This design was run with modified .lib files in place of the original ASAP7 PDK's. Gate delays, capacitances and power were changed (see the excerpt below), so these are not the results of the original ASAP7. The PDK's .lef, .gds and wire RC files are unchanged.

===== config.mk =====
export PLATFORM = asap7
export DESIGN_NAME = count_display_flat
export DESIGN_NICKNAME = d
export VERILOG_FILES = /design/src/rtl/count_display_pkg.sv /design/src/rtl/count_display_if.sv /design/src/rtl/seg7_encode.sv /design/src/rtl/count_display.sv /design/src/flat_wrapper.sv
export SDC_FILE = /design/constraint.sdc
export NUM_CORES = 1
export LEC_CHECK = 0
export ABC_AREA = 1
export BUFFER_PORTS_ARGS = -buffer_cell BUFx2_ASAP7_75t_R
export CORE_UTILIZATION = 50
export CORNER = TC
export CTS_CLUSTER_DIAMETER = 15
export CTS_CLUSTER_SIZE = 8
export DETAILED_ROUTE_END_ITERATION = 6
export PLACE_DENSITY = 0.73
export SETUP_SLACK_MARGIN = 15.0
export SYNTH_ARGS = -nofsm -noshare
export SYNTH_HDL_FRONTEND = slang
export SYNTH_SLANG_ARGS = --single-unit
export TC_NLDM_LIB_FILES = /design/modified/asap7sc7p5t_AO_RVT_TT_nldm_211120.lib /design/modified/asap7sc7p5t_INVBUF_RVT_TT_nldm_220122.lib /design/modified/asap7sc7p5t_OA_RVT_TT_nldm_211120.lib /design/modified/asap7sc7p5t_SIMPLE_RVT_TT_nldm_211120.lib /design/modified/asap7sc7p5t_SEQ_RVT_TT_nldm_220123.lib

===== constraint.sdc =====
# times in ps, capacitances in fF
create_clock -name clk -period 210 [get_ports clk]
set_input_delay 21 -clock clk [delete_from_list [all_inputs] [get_ports clk]]
set_output_delay 21 -clock clk [all_outputs]
set_load 1 [all_outputs]

===== src/rtl/count_display_pkg.sv =====
// Shared types, widths and lookup tables for the count_display block.
package count_display_pkg;

    localparam int unsigned CNT_W  = 4;
    localparam int unsigned MODE_W = 2;
    localparam int unsigned BCD_W  = 8;
    localparam int unsigned AN_W   = 4;
    localparam int unsigned SEG_W  = 7;

    // Counter modulus per mode, entry [0] is mode 00.
    localparam logic [3:0][CNT_W-1:0] MOD_TABLE = {4'd15, 4'd13, 4'd11, 4'd9};

    localparam logic [SEG_W-1:0] SEG_BLANK = 7'h7F;

    // Active-low {g,f,e,d,c,b,a} patterns, entry [0] is digit 0.
    localparam logic [9:0][SEG_W-1:0] SEG_TABLE = {
        7'h10, 7'h00, 7'h78, 7'h02, 7'h12,
        7'h19, 7'h30, 7'h24, 7'h79, 7'h40
    };

    typedef enum logic [1:0] {DIG0, DIG1, DIG2, DIG3} digit_t;

    // Two-digit BCD increment with 99 -> 00 rollover.
    function automatic logic [BCD_W-1:0] bcd_inc(input logic [BCD_W-1:0] b);
        logic [3:0] ones;
        logic [3:0] tens;
        ones = b[3:0];
        tens = b[7:4];
        if (ones == 4'd9) begin
            ones = 4'd0;
            tens = (tens == 4'd9) ? 4'd0 : tens + 4'd1;
        end else begin
            ones = ones + 4'd1;
        end
        return {tens, ones};
    endfunction

endpackage


===== src/rtl/count_display_if.sv =====
// Counter-to-display bus: counter value/mode in, tally and display drive out.
interface count_display_if;
    import count_display_pkg::*;

    logic [MODE_W-1:0] mode;
    logic [CNT_W-1:0]  count_in;
    logic              wrap_pulse;
    logic [BCD_W-1:0]  wrap_bcd;
    logic [AN_W-1:0]   an;
    logic [SEG_W-1:0]  seg;
    logic              err;

    modport master (
        output mode, count_in,
        input  wrap_pulse, wrap_bcd, an, seg, err
    );

    modport slave (
        input  mode, count_in,
        output wrap_pulse, wrap_bcd, an, seg, err
    );

endinterface


===== src/rtl/seg7_encode.sv =====
// Combinational 4-bit value to active-low 7-segment pattern; non-decimal values blank.
module seg7_encode
    import count_display_pkg::*;
(
    input  logic [CNT_W-1:0] val,
    output logic [SEG_W-1:0] seg
);

    always_comb begin
        seg = SEG_BLANK;
        if (val < 4'd10) begin
            seg = SEG_TABLE[val];
        end
    end

endmodule


===== src/rtl/count_display.sv =====
// Wrap detector, BCD wrap tally and 4-digit multiplexed 7-segment scanner.
// Optional sticky range error enabled by defining COUNT_RANGE_CHECK_EN.
module count_display
    import count_display_pkg::*;
#(
    parameter int unsigned SCAN_DIV = 4
) (
    input logic             clk,
    input logic             reset,
    count_display_if.slave  bus
);

    localparam int unsigned PRE_W = (SCAN_DIV > 2) ? $clog2(SCAN_DIV) : 1;

    logic [CNT_W-1:0]  cnt_q;
    logic [MODE_W-1:0] mode_q;
    logic              pulse_q;
    logic [BCD_W-1:0]  bcd_q;
    logic              wrap_c;
    logic              mode_chg_c;

    logic [PRE_W-1:0]  presc_q, presc_d;
    digit_t            idx_q, idx_d;
    logic [AN_W-1:0]   an_q, an_d;
    logic [SEG_W-1:0]  seg_q, seg_c;
    logic [CNT_W-1:0]  digit_c;

    assign wrap_c     = (cnt_q != '0) && (bus.count_in == '0);
    assign mode_chg_c = (bus.mode != mode_q);

    // Input sampling, wrap detection and tally; a mode change clears the tally.
    always_ff @(posedge clk or negedge reset) begin
        if (!reset) begin
            cnt_q   <= '0;
            mode_q  <= '0;
            pulse_q <= 1'b0;
            bcd_q   <= '0;
        end else begin
            cnt_q   <= bus.count_in;
            mode_q  <= bus.mode;
            pulse_q <= wrap_c;
            if (mode_chg_c) begin
                bcd_q <= '0;
            end else if (wrap_c) begin
                bcd_q <= bcd_inc(bcd_q);
            end
        end
    end

`ifdef COUNT_RANGE_CHECK_EN
    logic err_q;

    always_ff @(posedge clk or negedge reset) begin
        if (!reset) begin
            err_q <= 1'b0;
        end else if (mode_chg_c) begin
            err_q <= 1'b0;
        end else if (cnt_q >= MOD_TABLE[mode_q]) begin
            err_q <= 1'b1;
        end
    end

    assign bus.err = err_q;
`else
    assign bus.err = 1'b0;
`endif

    // Scan state register.
    always_ff @(posedge clk or negedge reset) begin
        if (!reset) begin
            presc_q <= '0;
            idx_q   <= DIG0;
            an_q    <= '1;
            seg_q   <= SEG_BLANK;
        end else begin
            presc_q <= presc_d;
            idx_q   <= idx_d;
            an_q    <= an_d;
            seg_q   <= seg_c;
        end
    end

    // Next scan position and digit selection for the current index.
    always_comb begin
        presc_d = presc_q + PRE_W'(1);
        idx_d   = idx_q;
        an_d    = ~(AN_W'(1) << idx_q);
        digit_c = '0;
        if (presc_q == PRE_W'(SCAN_DIV - 1)) begin
            presc_d = '0;
            idx_d   = digit_t'(idx_q + 2'd1);
        end
        unique case (idx_q)
            DIG0:    digit_c = (cnt_q >= 4'd10) ? cnt_q - 4'd10 : cnt_q;
            DIG1:    digit_c = {3'b000, (cnt_q >= 4'd10)};
            DIG2:    digit_c = bcd_q[3:0];
            DIG3:    digit_c = bcd_q[7:4];
            default: digit_c = '0;
        endcase
    end

    seg7_encode u_enc (
        .val (digit_c),
        .seg (seg_c)
    );

    assign bus.wrap_pulse = pulse_q;
    assign bus.wrap_bcd   = bcd_q;
    assign bus.an         = an_q;
    assign bus.seg        = seg_q;

endmodule


===== src/flat_wrapper.sv =====
// flat-port wrapper written by rule: the top's interface ports become plain ports
module count_display_flat import count_display_pkg::*;
#(
    parameter int unsigned SCAN_DIV = 4
)
  (clk, reset, bus_mode, bus_count_in, bus_wrap_pulse, bus_wrap_bcd, bus_an, bus_seg, bus_err);
  count_display_if bus_i ();
  input logic clk;
  input logic reset;
  input wire logic [$bits(bus_i.mode)-1:0] bus_mode;
  input wire logic [$bits(bus_i.count_in)-1:0] bus_count_in;
  output wire logic [$bits(bus_i.wrap_pulse)-1:0] bus_wrap_pulse;
  output wire logic [$bits(bus_i.wrap_bcd)-1:0] bus_wrap_bcd;
  output wire logic [$bits(bus_i.an)-1:0] bus_an;
  output wire logic [$bits(bus_i.seg)-1:0] bus_seg;
  output wire logic [$bits(bus_i.err)-1:0] bus_err;
  assign bus_i.mode = bus_mode;
  assign bus_i.count_in = bus_count_in;
  assign bus_wrap_pulse = bus_i.wrap_pulse;
  assign bus_wrap_bcd = bus_i.wrap_bcd;
  assign bus_an = bus_i.an;
  assign bus_seg = bus_i.seg;
  assign bus_err = bus_i.err;
  count_display #(.SCAN_DIV(SCAN_DIV)) u_core (.clk(clk), .reset(reset), .bus(bus_i));
endmodule

===== asap7_excerpts/config.mk =====
# Excerpt of asap7/config.mk
# A value set with ?= is a default, which the design's own settings replace.
export DONT_USE_CELLS          = *x1p*_ASAP7* *xp*_ASAP7*
export DONT_USE_CELLS          += SDF* ICG*
export MIN_ROUTING_LAYER       ?= M2
export MIN_CLK_ROUTING_LAYER   ?= M4
export MAX_ROUTING_LAYER       ?= M7

===== asap7_excerpts/tech.lef =====
# Excerpt of asap7/lef/asap7_tech_1x_201209.lef
LAYER M2
  TYPE ROUTING ;
  DIRECTION HORIZONTAL ;
  WIDTH 0.018 ;
  PITCH 0.045 0.036 ;
END M2
LAYER M3
  TYPE ROUTING ;
  DIRECTION VERTICAL ;
  PITCH 0.036 ;
  WIDTH 0.018 ;
END M3
LAYER M4
  TYPE ROUTING ;
  DIRECTION HORIZONTAL ;
  PITCH 0.048 ;
  WIDTH 0.024 ;
END M4
LAYER M5
  TYPE ROUTING ;
  DIRECTION VERTICAL ;
  PITCH 0.048 ;
  WIDTH 0.024 ;
END M5
LAYER M6
  TYPE ROUTING ;
  DIRECTION HORIZONTAL ;
  PITCH 0.064 ;
  WIDTH 0.032 ;
END M6
LAYER M7
  TYPE ROUTING ;
  DIRECTION VERTICAL ;
  PITCH 0.064 ;
  WIDTH 0.032 ;
  TYPE ROUTING ;
  DIRECTION VERTICAL ;
END M7
# Excerpt of asap7/lef/asap7sc7p5t_28_R_1x_220121a.lef
SITE asap7sc7p5t
  CLASS CORE ;
  SIZE 0.054 BY 0.270 ;
END asap7sc7p5t

===== asap7_excerpts/setRC.tcl =====
# Excerpt of asap7/setRC.tcl
# kohm/um and fF/um, for estimates until the routed wires are extracted.
set_layer_rc -layer M2 -resistance 4.62311E-02 -capacitance 1.84542E-01
set_layer_rc -layer M3 -resistance 3.63251E-02 -capacitance 1.53955E-01
set_layer_rc -layer M4 -resistance 2.03083E-02 -capacitance 1.89434E-01
set_layer_rc -layer M5 -resistance 1.93005E-02 -capacitance 1.71593E-01
set_layer_rc -layer M6 -resistance 1.18619E-02 -capacitance 1.76146E-01
set_layer_rc -layer M7 -resistance 1.25311E-02 -capacitance 1.47030E-01
set_wire_rc -signal -resistance 3.23151E-02 -capacitance 1.73323E-01
set_wire_rc -clock -resistance 5.13971E-02 -capacitance 1.44549E-01

===== asap7_excerpts/modified/cells.lib =====
/* modified .lib: these are not the original PDK's values */
/* Excerpt of the modified library that the flow read. Cells: for some kinds of gate, the type with
   the most total area after synthesis of the first run. Some cells of the worst setup path after
   layout of the first run are included. Delay tables are given for some arcs of that path, cut to
   the rows and columns near its slews and loads. Of an arc's conditions, only those that set its
   delay on the path are kept. Further tables are examples, with their first few index points only.
   Units and nominal conditions, the same in each file, are given once. Other cells, attributes and
   tables are omitted. */
/* /design/modified/asap7sc7p5t_AO_RVT_TT_nldm_211120.lib (modified) */
library (asap7sc7p5t_AO_RVT_TT_nldm_211120) {
  delay_model : table_lookup;
  capacitive_load_unit (1,ff);
  leakage_power_unit : "1pW";
  time_unit : "1ps";
  voltage_unit : "1V";
  input_threshold_pct_fall : 50;
  input_threshold_pct_rise : 50;
  nom_voltage : 0.7;
  output_threshold_pct_fall : 50;
  output_threshold_pct_rise : 50;
  slew_lower_threshold_pct_fall : 10;
  slew_lower_threshold_pct_rise : 10;
  slew_upper_threshold_pct_fall : 90;
  slew_upper_threshold_pct_rise : 90;
  lu_table_template (delay_template_7x7_x1) {
    variable_1 : input_net_transition;
    variable_2 : total_output_net_capacitance;
  }
  cell (AO21x1_ASAP7_75t_R) {
    area : 0.08748;
    leakage_power () {
      value : 54.5999;
    }
    pin (Y) {
      direction : output;
      function : "(A1 * A2) + (B)";
      timing () {
        related_pin : "A1";
        timing_sense : positive_unate;
        timing_type : combinational;
        cell_rise (delay_template_7x7_x1) {
          index_1 ("5, 10");
          index_2 ("0.72, 1.44");
          values ( \
            "10.2654, 12.2802", \
            "10.9475, 12.9613" \
          );
        }
      }
    }
    pin (A1) {
      direction : input;
      capacitance : 0.817357;
    }
    pin (A2) {
      direction : input;
      capacitance : 0.837929;
    }
    pin (B) {
      direction : input;
      capacitance : 0.838983;
    }
  }
}
/* /design/modified/asap7sc7p5t_INVBUF_RVT_TT_nldm_220122.lib (modified) */
library (asap7sc7p5t_INVBUF_RVT_TT_nldm_211120) {
  lu_table_template (delay_template_7x7_x1) {
    variable_1 : input_net_transition;
    variable_2 : total_output_net_capacitance;
  }
  power_lut_template (power_template_7x7_x1) {
    variable_1 : input_transition_time;
    variable_2 : total_output_net_capacitance;
  }
  cell (BUFx12f_ASAP7_75t_R) {
    area : 0.26244;
    leakage_power () {
      value : 638.465;
    }
    pin (Y) {
      direction : output;
      function : "A";
    }
    pin (A) {
      direction : input;
      capacitance : 2.67088;
    }
  }
  cell (BUFx3_ASAP7_75t_R) {
    area : 0.08748;
    pin (Y) {
      direction : output;
      function : "A";
      timing () {
        related_pin : "A";
        timing_sense : positive_unate;
        timing_type : combinational;
        cell_fall (delay_template_7x7_x1) {
          index_1 ("40, 80");
          index_2 ("2.88, 5.76, 11.52");
          values ( \
            "22.0015, 24.7809, 29.603", \
            "28.3015, 31.243, 36.2301" \
          );
        }
      }
    }
    pin (A) {
      direction : input;
      capacitance : 0.717733;
    }
  }
  cell (INVx1_ASAP7_75t_R) {
    area : 0.04374;
    leakage_power () {
      value : 30.1837;
    }
    pin (Y) {
      direction : output;
      function : "!A";
      timing () {
        related_pin : "A";
        timing_sense : negative_unate;
        timing_type : combinational;
        cell_rise (delay_template_7x7_x1) {
          index_1 ("5, 10, 20");
          index_2 ("0.72, 1.44, 2.88");
          values ( \
            "5.52572, 7.873, 12.4604", \
            "6.95949, 9.29272, 13.8503", \
            "9.27456, 12.2149, 16.9317" \
          );
        }
      }
      internal_power () {
        related_pin : "A";
        rise_power (power_template_7x7_x1) {
          index_1 ("5, 10, 20");
          index_2 ("0.72, 1.44, 2.88");
          values ( \
            "0.0972608, 0.0998056, 0.101525", \
            "0.0929896, 0.0953904, 0.0961256", \
            "0.091492, 0.0930096, 0.0960264" \
          );
        }
      }
    }
    pin (A) {
      direction : input;
      capacitance : 0.762511;
    }
  }
  cell (INVx5_ASAP7_75t_R) {
    area : 0.10206;
    pin (Y) {
      direction : output;
      function : "!A";
      timing () {
        related_pin : "A";
        timing_sense : negative_unate;
        timing_type : combinational;
        cell_fall (delay_template_7x7_x1) {
          index_1 ("10, 20, 40");
          index_2 ("2.88, 5.76, 11.52");
          values ( \
            "5.534, 7.23798, 10.2633", \
            "7.19926, 9.52384, 13.1141", \
            "9.38176, 12.6354, 17.5733" \
          );
        }
      }
    }
    pin (A) {
      direction : input;
      capacitance : 3.57621;
    }
  }
}
/* /design/modified/asap7sc7p5t_OA_RVT_TT_nldm_211120.lib (modified) */
library (asap7sc7p5t_OA_RVT_TT_nldm_211120) {
  lu_table_template (delay_template_7x7_x1) {
    variable_1 : input_net_transition;
    variable_2 : total_output_net_capacitance;
  }
  cell (OAI21x1_ASAP7_75t_R) {
    area : 0.11664;
    leakage_power () {
      value : 116.271;
    }
    pin (Y) {
      direction : output;
      function : "(!A1 * !A2) + (!B)";
      timing () {
        related_pin : "B";
        timing_sense : negative_unate;
        timing_type : combinational;
        when : "(!A1 * A2)";
        cell_rise (delay_template_7x7_x1) {
          index_1 ("10, 20");
          index_2 ("0.72, 1.44");
          values ( \
            "4.56152, 5.53522", \
            "6.03624, 7.3659" \
          );
        }
      }
    }
    pin (A1) {
      direction : input;
      capacitance : 1.63523;
    }
    pin (A2) {
      direction : input;
      capacitance : 1.40017;
    }
    pin (B) {
      direction : input;
      capacitance : 1.83851;
    }
  }
}
/* /design/modified/asap7sc7p5t_SIMPLE_RVT_TT_nldm_211120.lib (modified) */
library (asap7sc7p5t_SIMPLE_RVT_TT_nldm_211120) {
  lu_table_template (delay_template_7x7_x1) {
    variable_1 : input_net_transition;
    variable_2 : total_output_net_capacitance;
  }
  power_lut_template (power_template_7x7_x1) {
    variable_1 : input_transition_time;
    variable_2 : total_output_net_capacitance;
  }
  cell (AND3x1_ASAP7_75t_R) {
    area : 0.08748;
    leakage_power () {
      value : 64.4864;
    }
    pin (Y) {
      direction : output;
      function : "(A * B * C)";
      timing () {
        related_pin : "A";
        timing_sense : positive_unate;
        timing_type : combinational;
        cell_rise (delay_template_7x7_x1) {
          index_1 ("5, 10, 20");
          index_2 ("0.72, 1.44, 2.88");
          values ( \
            "15.9893, 18.7505, 23.4726", \
            "16.9353, 19.731, 24.3988", \
            "19.0275, 21.7428, 26.4567" \
          );
        }
      }
    }
    pin (A) {
      direction : input;
      capacitance : 0.642833;
    }
    pin (B) {
      direction : input;
      capacitance : 0.602786;
    }
    pin (C) {
      direction : input;
      capacitance : 0.601996;
    }
  }
  cell (MAJx2_ASAP7_75t_R) {
    area : 0.13122;
    leakage_power () {
      value : 96.3541;
    }
    pin (Y) {
      direction : output;
      function : "(A * B) + (A * C) + (B * C)";
      timing () {
        related_pin : "A";
        timing_sense : positive_unate;
        timing_type : combinational;
        cell_rise (delay_template_7x7_x1) {
          index_1 ("5, 10, 20");
          index_2 ("1.44, 2.88, 5.76");
          values ( \
            "14.3923, 16.9462, 21.2824", \
            "15.372, 17.9208, 22.2569", \
            "17.5203, 20.0591, 24.3947" \
          );
        }
      }
    }
    pin (A) {
      direction : input;
      capacitance : 0.818737;
    }
    pin (B) {
      direction : input;
      capacitance : 1.54496;
    }
    pin (C) {
      direction : input;
      capacitance : 1.31384;
    }
  }
  cell (NAND2x1_ASAP7_75t_R) {
    area : 0.08748;
    leakage_power () {
      value : 37.4066;
    }
    pin (Y) {
      direction : output;
      function : "(!A) + (!B)";
      timing () {
        related_pin : "A";
        timing_sense : negative_unate;
        timing_type : combinational;
        cell_rise (delay_template_7x7_x1) {
          index_1 ("5, 10");
          index_2 ("0.72, 1.44");
          values ( \
            "7.8866, 10.1394", \
            "9.1903, 11.517" \
          );
        }
      }
    }
    pin (A) {
      direction : input;
      capacitance : 1.35655;
    }
    pin (B) {
      direction : input;
      capacitance : 1.35675;
    }
  }
  cell (NOR2x1_ASAP7_75t_R) {
    area : 0.08748;
    leakage_power () {
      value : 44.3139;
    }
    pin (Y) {
      direction : output;
      function : "(!A * !B)";
      internal_power () {
        related_pin : "B";
        rise_power (power_template_7x7_x1) {
          index_1 ("5, 10");
          index_2 ("0.72, 1.44, 2.88");
          values ( \
            "0.157376, 0.16046, 0.162676", \
            "0.152386, 0.157132, 0.158449" \
          );
        }
      }
    }
    pin (A) {
      direction : input;
      capacitance : 1.15156;
    }
    pin (B) {
      direction : input;
      capacitance : 1.16976;
    }
  }
  cell (NOR2x2_ASAP7_75t_R) {
    area : 0.1458;
    pin (Y) {
      direction : output;
      function : "(!A * !B)";
      timing () {
        related_pin : "B";
        timing_sense : negative_unate;
        timing_type : combinational;
        cell_fall (delay_template_7x7_x1) {
          index_1 ("10, 20, 40");
          index_2 ("1.44, 2.88, 5.76, 11.52");
          values ( \
            "4.954, 6.27998, 8.91022, 14.0299", \
            "6.37405, 8.0703, 10.809, 15.8966", \
            "8.32577, 10.6604, 14.2251, 19.7681" \
          );
        }
      }
    }
    pin (A) {
      direction : input;
      capacitance : 2.22041;
    }
    pin (B) {
      direction : input;
      capacitance : 2.35845;
    }
  }
  cell (NOR3x1_ASAP7_75t_R) {
    area : 0.16038;
    pin (Y) {
      direction : output;
      function : "(!A * !B * !C)";
      timing () {
        related_pin : "B";
        timing_sense : negative_unate;
        timing_type : combinational;
        cell_rise (delay_template_7x7_x1) {
          index_1 ("20, 40, 80");
          index_2 ("0.72, 1.44, 2.88");
          values ( \
            "8.19655, 9.89534, 13.0189", \
            "9.89782, 11.9492, 15.5973", \
            "12.0203, 14.668, 19.2394" \
          );
        }
      }
    }
    pin (A) {
      direction : input;
      capacitance : 1.51322;
    }
    pin (B) {
      direction : input;
      capacitance : 1.46994;
    }
    pin (C) {
      direction : input;
      capacitance : 1.42048;
    }
  }
  cell (TIEHIx1_ASAP7_75t_R) {
    area : 0.04374;
    leakage_power () {
      value : 0.377038;
    }
    pin (H) {
      direction : output;
      function : "1";
    }
  }
  cell (XOR2x2_ASAP7_75t_R) {
    area : 0.16038;
    leakage_power () {
      value : 179.471;
    }
    pin (Y) {
      direction : output;
      function : "(A * !B) + (!A * B)";
      timing () {
        related_pin : "A";
        timing_sense : positive_unate;
        timing_type : combinational;
        when : "!B";
        cell_rise (delay_template_7x7_x1) {
          index_1 ("5, 10");
          index_2 ("1.44, 2.88, 5.76");
          values ( \
            "10.9747, 12.836, 16.0259", \
            "11.5494, 13.4094, 16.5993" \
          );
        }
      }
    }
    pin (A) {
      direction : input;
      capacitance : 1.34442;
    }
    pin (B) {
      direction : input;
      capacitance : 1.41917;
    }
  }
}
/* /design/modified/asap7sc7p5t_SEQ_RVT_TT_nldm_220123.lib (modified) */
library (asap7sc7p5t_SEQ_RVT_TT_nldm_220123) {
  lu_table_template (delay_template_7x7) {
    variable_1 : input_net_transition;
    variable_2 : total_output_net_capacitance;
  }
  power_lut_template (passive_power_template_7x1) {
    variable_1 : input_transition_time;
  }
  cell (DFFASRHQNx1_ASAP7_75t_R) {
    area : 0.37908;
    leakage_power () {
      value : 118.308;
    }
    pin (QN) {
      direction : output;
      function : "IQN";
      timing () {
        related_pin : "CLK";
        timing_sense : non_unate;
        timing_type : rising_edge;
        cell_fall (delay_template_7x7) {
          index_1 ("20, 40");
          index_2 ("2.88, 5.76, 11.52, 23.04");
          values ( \
            "43.3837, 51.4426, 64.4154, 87.6798", \
            "46.7843, 54.8456, 67.8276, 91.074" \
          );
        }
      }
    }
    pin (CLK) {
      direction : input;
      capacitance : 0.583253;
      internal_power () {
        when : "(!D * !RESETN * !SETN * !QN)";
        rise_power (passive_power_template_7x1) {
          index_1 ("5, 10");
          values ( \
            "0.20026, 0.198081" \
          );
        }
      }
    }
    pin (D) {
      direction : input;
      capacitance : 0.707716;
    }
    pin (RESETN) {
      direction : input;
      capacitance : 0.932135;
    }
    pin (SETN) {
      direction : input;
      capacitance : 1.36011;
    }
    ff (IQN,IQNN) {
      clear : "!SETN";
      clocked_on : "CLK";
      next_state : "!D";
      preset : "!RESETN";
    }
  }
}

The following results are with the modified .lib, not the original.
# Yosys cells after proc, flatten, opt, wreduce, memory -nomap -nowiden
# Memory sizes are Yosys's and may differ from the RTL's.
# Index checks and enable logic that the tools add are counted.
# word_totals
reg_bits	30
rom_bits	112
input_bits	8
output_inout_bits	21
word_cells	44
n_memories	1
# mem_list
name	words	word_bits	read_ports	rd_clocked_by_memory_dff	wr	line_no	source
(no name shown)	16	7	1	0	0	seg7_encode.sv:12	seg = SEG_TABLE[val];
# classes
n_addsub	5
order_cmp	3
eq_ne	7
n_shift	1
muxes	10
bitwise_logic	1
n_reduce_logical	7
# op_table
operator	count
$mux W4	4
$mux W8	2
$pmux W4 S4	1
$mux W7	2
$add A4 B1 Y4 const B	2
$eq A4 B4 Y1 const B	2
$eq A2 B2 Y1 const B	3
$lt A4 B5 Y1 const B	1
$add A2 B1 Y2 const B	2
$ge A4 B4 Y1 const B	1
$logic_not A4 Y1	1
$lt A4 B4 Y1 const B	1
$not A4 Y4	1
$reduce_bool A2 Y1	2
$reduce_bool A4 Y1	1
$shl A1 B2 Y4 const A	1
$sub A4 B4 Y4 const B	1
$eq A2 B1 Y1 const B	1
$logic_not A2 Y1	1
$mux W2	1
$ne A2 B2 Y1	1
$reduce_and A2 Y1	1
$logic_and A1 B1 Y1	1

# Depth between registers and ports, before layout
# Gate-level depths: netlist of the first run.
# logic_depth
depth_word	6
depth_mapped	11
mapped_depth_nobuf	10

# Modules after synthesis
# From an unflattened synthesis of the first run, not the netlist that was laid out.
# hier_totals
hier_cells	173
area_unflattened_um2	25.938
# modules_own_cells
mod	n_inst	cells_each	area_each_um2	seq_area_each_um2
count_display	1	146	23.284	11.372
seg7_encode	1	27	2.654	0.000

# Least setup slack after synthesis of the first run
# OpenSTA, ideal clock, no wires.
# synth_path
kind	register to register
start	register u_core.idx_q[1]
end	register u_core.seg_q[0] (netlist: u_core.bus.seg[0])
setup_ps	10.9
arrival_ps	147.7
required_time_ps	199.1
path_slack_ps	51.4
path_stages_with_launch	9
n_path_buf	1
synth_period_minus_slack_ps	158.6
cell_sequence	DFFASRHQNx1 -> BUFx12f -> NAND2x2 -> NOR2x1 -> AND2x2 -> NOR2x2 -> INVx1 -> AO21x1 -> XOR2x2
# synth_via
elab_chain_cells	5
elab_cells_between_ends	9
classes_between	order compare (1); eq/ne (3); mux (3); reduce/logical (1); memory (1)
# synth_lines
item	line_no	source
start, declared	count_display.sv:23	digit_t idx_q, idx_d;
start signal, assigned	count_display.sv:77	idx_q <= idx_d;
$eq A2 B2 Y1, or another cell as far along	count_display.sv:93	unique case (idx_q)
$pmux W4 S4 (*)	count_display.sv:93	
$mem_v2 Z16 W7	-	
$mux W7 (not written as such)	seg7_encode.sv:12	
$mux W7 (*)	seg7_encode.sv:11	if (val < 4'd10) begin
net u_core.seg_c[0]	count_display.sv:25	logic [SEG_W-1:0] seg_q, seg_c;
end signal, assigned	count_display.sv:79	seg_q <= seg_c;
end, declared	count_display.sv:25	
# The timed path passes the listed nets; every way through them passes the cells marked *. The select of a mux whose other input is x is not followed.
# A chain may end at the register's enable or synchronous reset.

# Worst setup path in the final report of the first run
# layout_path
start	register u_core.idx_q[1]
end	register u_core.seg_q[1] (netlist: u_core.bus.seg[1])
# Same word-level chain as after synthesis.

# The excerpt's cells in the synthesized netlist of the first run
# synth_cells_by_type
cell_type	count	total_area_um2
DFFASRHQNx1	30	11.372
NOR2x1	31	2.712
NOR3x1	12	1.925
INVx1	32	1.400
OAI21x1	10	1.166
XOR2x2	7	1.123
NOR2x2	7	1.021
AND3x1	7	0.612
AO21x1	5	0.437
NAND2x1	5	0.437
BUFx12f	1	0.262
MAJx2	1	0.131
INVx5	1	0.102
TIEHIx1	1	0.044
types not in the excerpt (13)	28	2.624
all cells	178	25.369

# Worst setup path after layout of the first run, arc by arc
# Extracted parasitics: loads include the wires, and delays are computed at the effective capacitance, not at the whole load.
# layout_path_start
kind	register to register
launch_clock_arrival_ps	36.0
# layout_path_arcs
cell_type	pins	edges	wire_delay_in_ps	in_slew_ps	load_fF	cell_delay_ps
DFFASRHQNx1	CLK -> QN	rise -> fall	0.0	21.8	7.62	55.8
BUFx3	A -> Y	fall -> fall	0.3	42.6	9.49	27.9
NOR3x1	B -> Y	fall -> rise	0.6	20.4	1.23	9.4
NOR2x1	B -> Y	rise -> fall	0.1	10.9	0.78	5.1
INVx1	A -> Y	fall -> rise	0.0	6.1	2.42	11.2
NOR2x2	B -> Y	rise -> fall	0.2	19.5	7.43	11.8
INVx2	A -> Y	fall -> rise	0.6	17.7	4.80	14.2
NOR2x2	B -> Y	rise -> fall	0.3	20.2	3.88	8.9
NOR2x2	B -> Y	fall -> rise	0.3	15.9	5.61	10.7
INVx5	A -> Y	rise -> fall	0.4	16.4	7.68	9.5
OAI21x1	B -> Y	fall -> rise	0.8	12.5	0.80	5.0
# layout_capture
arrival_ps	209.3
required_time_ps	234.8
path_slack_ps	25.5

The following results are with the modified .lib, not the original.
==> results of run 1 <==
[report_power, final]
group | internal (mW) | total [mW] | switching, mW
clock | 0.0214 | 0.0825 | 0.0611
sequential | 0.0947 | 0.0987 | 0.00409
combinational | 0.0191 | 0.0648 | 0.0457
[worst paths after layout]
path,from,end,cells after the start,slack [ps]
max in group asynchronous,reset,u_core.bus.seg[1],1,151
min in group asynchronous,reset,u_core.presc_q[1],1,12
worst max register to register,u_core.idx_q[1],u_core.bus.seg[1],10,26
worst min register to register,u_core.presc_q[0],u_core.presc_q[0],0,34
worst max-delay path,u_core.idx_q[1],u_core.bus.seg[1],10,26
worst min-delay path,bus_count_in[0],u_core.cnt_q[0],3,11
[cells in the mapped netlist]
| master | count | area share [%] |
|---|---|---|
| INVx1 | 32 | 5.5 |
| NOR2x1 | 31 | 11 |
| DFFASRHQNx1 | 30 | 45 |
| NOR3x1 | 12 | 7.6 |
| OAI21x1 | 10 | 4.6 |
| AND3x1 | 7 | 2.4 |
| INVx2 | 7 | 1.6 |
| NOR2x2 | 7 | 4.0 |
| XOR2x2 | 7 | 4.4 |
| AO21x1 | 5 | 1.7 |
| NAND2x1 | 5 | 1.7 |
| OA21x2 | 5 | 2.0 |
| AND2x2 | 3 | 1.0 |
| XNOR2x2 | 3 | 1.9 |
| BUFx2 | 2 | 0.57 |
| AND4x1 | 1 | 0.40 |
| AO21x2 | 1 | 0.40 |
| AOI21x1 | 1 | 0.46 |
| BUFx12f | 1 | 1.0 |
| BUFx6f | 1 | 0.57 |
| INVx3 | 1 | 0.29 |
| INVx4 | 1 | 0.34 |
| INVx5 | 1 | 0.40 |
| MAJx2 | 1 | 0.52 |
| NAND2x2 | 1 | 0.57 |
| TIEHIx1 | 1 | 0.17 |
| TIELOx1 | 1 | 0.17 |
[kinds of logic (layout without fill, tap and decap cells)]
group                    after synthesis  in the layout
AND/OR/NAND/NOR                       67             67
flip-flops                            30             30
other                                  2             31
AO/OA/AOI/OAI                         22             22
buffers and inverters                 46             90
XOR/XNOR                              10             10
adder cells (fa/ha/maj)                1              1
[area by class of cell]
type,count,area [um^2],share of cell area (%)
repair buffers,41,3.02,9.70
tie cells,31,1.36,4.36
flip-flops and latches,30,11.4,36.5
inverters,42,2.07,6.65
multi-input cells,100,11.3,36.3
clock buffers,7,0.510,1.64
well taps,52,1.52,4.87
[cell usage in the layout, fill, tap and decap left out]
cell type,synthesis,layout
NAND2x1,5,5
INVx3,1,1
OA21x2,5,5
AO21x2,1,1
XOR2x2,7,7
AND3x1,7,7
INVx2,7,7
NAND2x2,1,1
DFFASRHQNx1,30,30
MAJx2,1,1
NOR2x1,31,31
AO21x1,5,5
AND2x2,3,3
NOR2x2,7,7
BUFx2,2,46
AND4x1,1,1
OAI21x1,10,10
NOR3x1,12,12
XNOR2x2,3,3
AOI21x1,1,1
INVx4,1,1
INVx5,1,1
INVx1,32,32
BUFx3,0,2
TIELOx1,1,1
TIEHIx1,1,30
[state kept, by name (all words and copies together), names as in the netlist]
name / count
u_core.bus.an: 4
u_core.bus.seg: 7
u_core.presc_q: 2
u_core.mode_q: 2
u_core.idx_q: 2
u_core.bus.wrap_bcd: 8
u_core.cnt_q: 4
u_core.bus.wrap_pulse: 1
[worst max-delay path, delay by kind of cell, from the launching register on]
kind            cells  cell delay [ps]
buf+inv             4               63
flops               1               56
simple gates        5               46
compound gates      1                5
[timing repair]
action / 4_1_cts / 5_1_grt
hold buffers: 12 / 0
setup endpoints to repair: 0 / 0
hold endpoints to repair: 6 / 0
[layer usage]
layer  track usage, %  vias up  wire length (um)
M7                  0        -                 0
M6                  0        0                 0
M5               2.20        0                13
M4               2.30       15                27
M3               11.5       64               176
M2               12.5      816               139
M1                  -      643                 -
[through the flow]
stage          setup slack, ps  hold slack [ps]  power, mW
5_1_grt                   19.0             8.38      0.258
3_5_place_dp              29.8             27.5      0.164
6_report                  25.5             11.3      0.246
3_3_place_gp              32.1             27.4      0.163
4_1_cts                   25.6             10.7      0.248
2_1_floorplan             51.4             5.00      0.149
==> reports/qor.tcl, run 1 <==
set qor(timing.max_cap.violations) 0
set qor(timing.critical_path.fanout_max) 6
set qor(timing.critical_path.arrival_ps) 209
set qor(drt_iter0_drc) 29
set qor(cell_at_the_root_of_the_clock_tree) {BUFx2}
set qor(synth_xor_xnor_area_share_pct) 6.32
set qor(synthesis.instances) 178
set qor(core-area_um2) 49.7
set qor(cts_tree) {done}
set qor(detail_route.drc_violations) 0
set qor(finalCoreUtilization_pct) 62.7
set qor(ctsLongestPathBuffers) 2
set qor(combinational_family_with_the_most_area_after_synthesis) {simple AND/OR/NAND/NOR gates}
set qor(clock_tree.htree_level_count) 2
set qor(clock_sink_count) 30
set qor(synthSimpleGateAreaFrac_pct) 28.4
set qor(die_y_um) 9.12
set qor(vias) 1538
set qor(syn_area_per_cell_um2) 0.143
set qor(antenna_nets_post_route) 0
set qor(timing.critical_path.slowest_stage_cell) {DFFASRHQNx1}
set qor(power_density_nw_per_um2) 7900
set qor(critPathCaptureType) {flop}
set qor(synth_compound_area_share_pct) 9.20
set qor(drt-total-wl_um) 356
set qor(portBuffers) 27
set qor(num-fill-cells) 283
set qor(postCtsSetupBuffers) 0
set qor(cts.repair.resized) 0
set qor(areaGrowthSynthToFinish_pct) 22.7
set qor(finalClockSkew_ps) 2.96
set qor(run_status) {completed}
set qor(ys_seq_area_share_pct) 44.8
set qor(synth-warning-count) 1
set qor(synth-adder-area-share_pct) 0.517
set qor(timing.setup.critical_path_class) {flop to flop}
set qor(rsz0062_at_grt) {no}
set qor(cell_count_post_placement) 284
set qor(fmax_ghz) 5.42
set qor(max-vdd-ir-drop_mv) 2.13
set qor(initial_utilization_pct) 51.1
set qor(report.final.setup_viol) 0
set qor(viasPerCell) 5.08
set qor(grt_start_max_net_pins) 31
set qor(synth-seq-cells) 30
set qor(postPlaceCellArea_um2) 29.7
set qor(path_clk_slew_ps) 22
set qor(post-dp-hpwl_um) 290
set qor(number_of_global_route_vias_before_repair) 1467
set qor(worst_skew_pair.late_latency_ps) 36
set qor(final_layout_size_suffix_gt1_share_pct) 34.3
set qor(min_period_ps) 184
set qor(timing_max_transition_violations_final) 0
set qor(design.portCount) 29
set qor(actual_slew_at_the_worst_max_slew_pin_ps) 132
set qor(hp_class) {input port to flop}
set qor(period_share_pct) 87.8
set qor(first_pass_grt_wire_length_um) 634
set qor(drt_pass1_iterations) 2
set qor(dieArea_um2) 83.2
set qor(hold_violations) 0
set qor(cp_cell_sequence) {BUFx3 -> NOR3x1 -> NOR2x1 -> INVx1 -> NOR2x2 -> INVx2 -> NOR2x2 -> NOR2x2 -> INVx5 -> OAI21x1}
set qor(grt_overflow) 0
set qor(ys_types) 27
set qor(global_route.usage.total_pct) 5.81
set qor(final_area_um2) 31.1
set qor(die_span_x_um) 9.12
set qor(worst_path_largest_cell_delay_ps) 56
set qor(slew_headroom_pct) 58.8
set qor(finalNetCount) 259
set qor(row_count) 26
set qor(path_common_cell) {NOR2x2}
set qor(worst_setup_path_start_kind) {flop}
set qor(total_leakage_power_nw) 13.0
set qor(fin_tns_setup_ps) 0
set qor(critPathRequiredTime_ps) 235
set qor(post_layout_nonfiller_instances) 303
set qor(numCtsBuffers) 5
set qor(diode_count) 0
set qor(wl_per_cell_um) 1.17
set qor(netlist_area_um2) 25.4
set qor(gp_congestion) 0.501
Note: power is estimated with default switching activity, not from simulation.
==> inputs of run 2 (changes only) <==
--- a/config.mk
+++ b/config.mk
@@ -6,7 +6,7 @@
 export NUM_CORES = 1
 export LEC_CHECK = 0
 export ABC_AREA = 1
-export BUFFER_PORTS_ARGS = -buffer_cell BUFx2_ASAP7_75t_R
+export BUFFER_PORTS_ARGS = -buffer_cell BUFx3_ASAP7_75t_R
 export CORE_UTILIZATION = 50
 export CORNER = TC
 export CTS_CLUSTER_DIAMETER = 15
The following results are with the modified .lib, not the original.
==> run 2 against run 1 <==
Critical endpoint is now u_core.bus.seg[3]. Sequential power barely moved. The run now ends with hold timing unresolved. Global-route usage fell by 0.18 points. Clock power fell by 0.8%. Sequential share of layout area fell by 0.46 points.
==> reports/qor.tcl, run 2 (synthesis gave the netlist of run 1 again) <==
set qor(grt_start_max_net_pins) 31
set qor(worst_path_largest_cell_delay_ps) 56
set qor(finalCoreUtilization_pct) 63.5
set qor(clock_sink_count) 30
set qor(layout.cells.most_common) {INVx1}
set qor(hold_ws_ps) -0.713
set qor(timing.setup.critical_path_class) {flop to flop}
set qor(gp_congestion) 0.502
set qor(largest_register_ff_count) 8
set qor(failed_checks) {hold timing}
set qor(finalClockSkew_ps) 3.12
set qor(final_layout_size_suffix_gt1_share_pct) 34.3
set qor(max-vdd-ir-drop_mv) 2.32
set qor(initial_utilization_pct) 51.1
set qor(detail_route.drc_violations) 0
set qor(areaGrowthSynthToFinish_pct) 24.3
set qor(global_route.usage.total_pct) 5.63
set qor(ctsLongestPathBuffers) 2
set qor(finalNetCount) 259
set qor(diode_count) 0
set qor(first_pass_grt_wire_length_um) 615
set qor(clock_tree.htree_level_count) 2
set qor(ff2ff_path_depth) 10
set qor(critical_path.top_delay_family) {buffers and inverters}
set qor(portBuffers) 27
set qor(viasPerCell) 5.07
set qor(hp_class) {input port to asynchronous set/reset pin}
set qor(path_common_cell) {NOR2x2}
set qor(critPathCaptureType) {flop}
set qor(run_status) {complete, but fails checks}
set qor(actual_slew_at_the_worst_max_slew_pin_ps) 93.1
set qor(critPathRequiredTime_ps) 235
set qor(min_period_ps) 184
set qor(period_share_pct) 87.8
set qor(drt-total-wl_um) 348
set qor(die_y_um) 9.12
set qor(row_count) 26
set qor(core-area_um2) 49.7
set qor(timing.critical_path.fanout_max) 6
set qor(power_density_nw_per_um2) 7850
set qor(dieArea_um2) 83.2
set qor(design.portCount) 29
set qor(fin_tns_setup_ps) 0
set qor(wl_per_cell_um) 1.15
set qor(hold_violations) 1
set qor(path_clk_slew_ps) 22
set qor(slew_headroom_pct) 70.9
set qor(grt_overflow) 0
set qor(critical_path.n_buffers_inverters) 4
set qor(timing.critical_path.depth) 10
set qor(total_leakage_power_nw) 14.1
set qor(antenna_nets_post_route) 0
set qor(die_span_x_um) 9.12
set qor(cts_tree) {done}
set qor(layout.cells.most_common_list) {INVx1, NOR2x1, DFFASRHQNx1, TIEHIx1, BUFx3}
set qor(postCtsSetupBuffers) 0
set qor(cell_at_the_root_of_the_clock_tree) {BUFx2}
set qor(numCtsBuffers) 5
set qor(drt_pass1_iterations) 2
set qor(drt_iter0_drc) 43
set qor(timing.critical_path.arrival_ps) 209
set qor(num-fill-cells) 283
set qor(timing.max_cap.violations) 0
set qor(rsz0062_at_grt) {no}
set qor(worst_skew_pair.late_latency_ps) 36
set qor(report.final.setup_viol) 0
set qor(timing_max_transition_violations_final) 0
set qor(fmax_ghz) 5.42
set qor(timing.critical_path.slowest_stage_cell) {DFFASRHQNx1}
set qor(number_of_global_route_vias_before_repair) 1443
set qor(post-dp-hpwl_um) 284
set qor(cp_cell_sequence) {BUFx3 -> NOR3x1 -> NOR2x1 -> INVx1 -> NOR2x2 -> INVx2 -> NOR2x2 -> NOR2x2 -> INVx5 -> OAI21x1}
set qor(vias) 1537
set qor(worst_setup_path_start_kind) {flop}
set qor(cts.repair.resized) 0
## run 2: cell count changes in the layout (fill, tap and decap cells not counted)
cell,change
BUFx2,-27
BUFx3,+27
## run 2: stage by stage
stage                     cell area, um^2  hold WS, ps  cells  power, mW  worst slack [ps]
after floorplan                      26.6         5.00    207      0.149              51.4
after global placement               30.1         26.0    284      0.165              32.2
after detailed placement             30.1         26.1    284      0.166              30.2
after CTS                            31.5        0.738    303      0.250              26.2
after global routing                 31.5        0.278    303      0.258              19.3
final                                31.5       -0.713    303      0.248              25.5
## run 2: worst paths after layout
check / to / slack, ps / startpoint
setup / recovery: u_core.bus.seg[3] / 26 / u_core.idx_q[1]
hold / removal: u_core.presc_q[1] / -0.7 / reset
setup reg to reg: u_core.bus.seg[3] / 26 / u_core.idx_q[1]
hold reg to reg: u_core.presc_q[0] / 34 / u_core.presc_q[0]
max in group asynchronous: u_core.bus.seg[3] / 173 / reset
min in group clk: u_core.cnt_q[1] / 10 / bus_count_in[1]
## run 2: layout make-up
type,count,area [um^2],area share [%]
multi-input combinational,100,11.3,35.8
tap,52,1.52,4.81
timing repair buffer,41,3.41,10.8
clock buffer,7,0.510,1.62
tie,31,1.36,4.30
inverter,42,2.07,6.57
sequential,30,11.4,36.1
## run 2: what timing repair did
item	4_1_cts	5_1_grt
endpoints found under the setup margin	0	0
endpoints found under the hold margin	6	0
hold buffers	12	0
## run 2: power breakdown
| part | internal, mW | leakage [nW] | switching [mW] | total, mW |
|---|---|---|---|---|
| sequential | 0.0947 | 2.04 | 0.00408 | 0.0987 |
| clock | 0.0214 | 0.372 | 0.0604 | 0.0818 |
| combinational | 0.0209 | 11.7 | 0.0461 | 0.0670 |
## run 2: layer usage
| layer | global-route usage (%) | wire length, um |
|---|---|---|
| M2 | 11.5 | 131 |
| M3 | 11.4 | 180 |
| M5 | 2.15 | 12 |
| M6 | 0 | 0 |
| M7 | 0 | 0 |
| M4 | 2.44 | 23 |
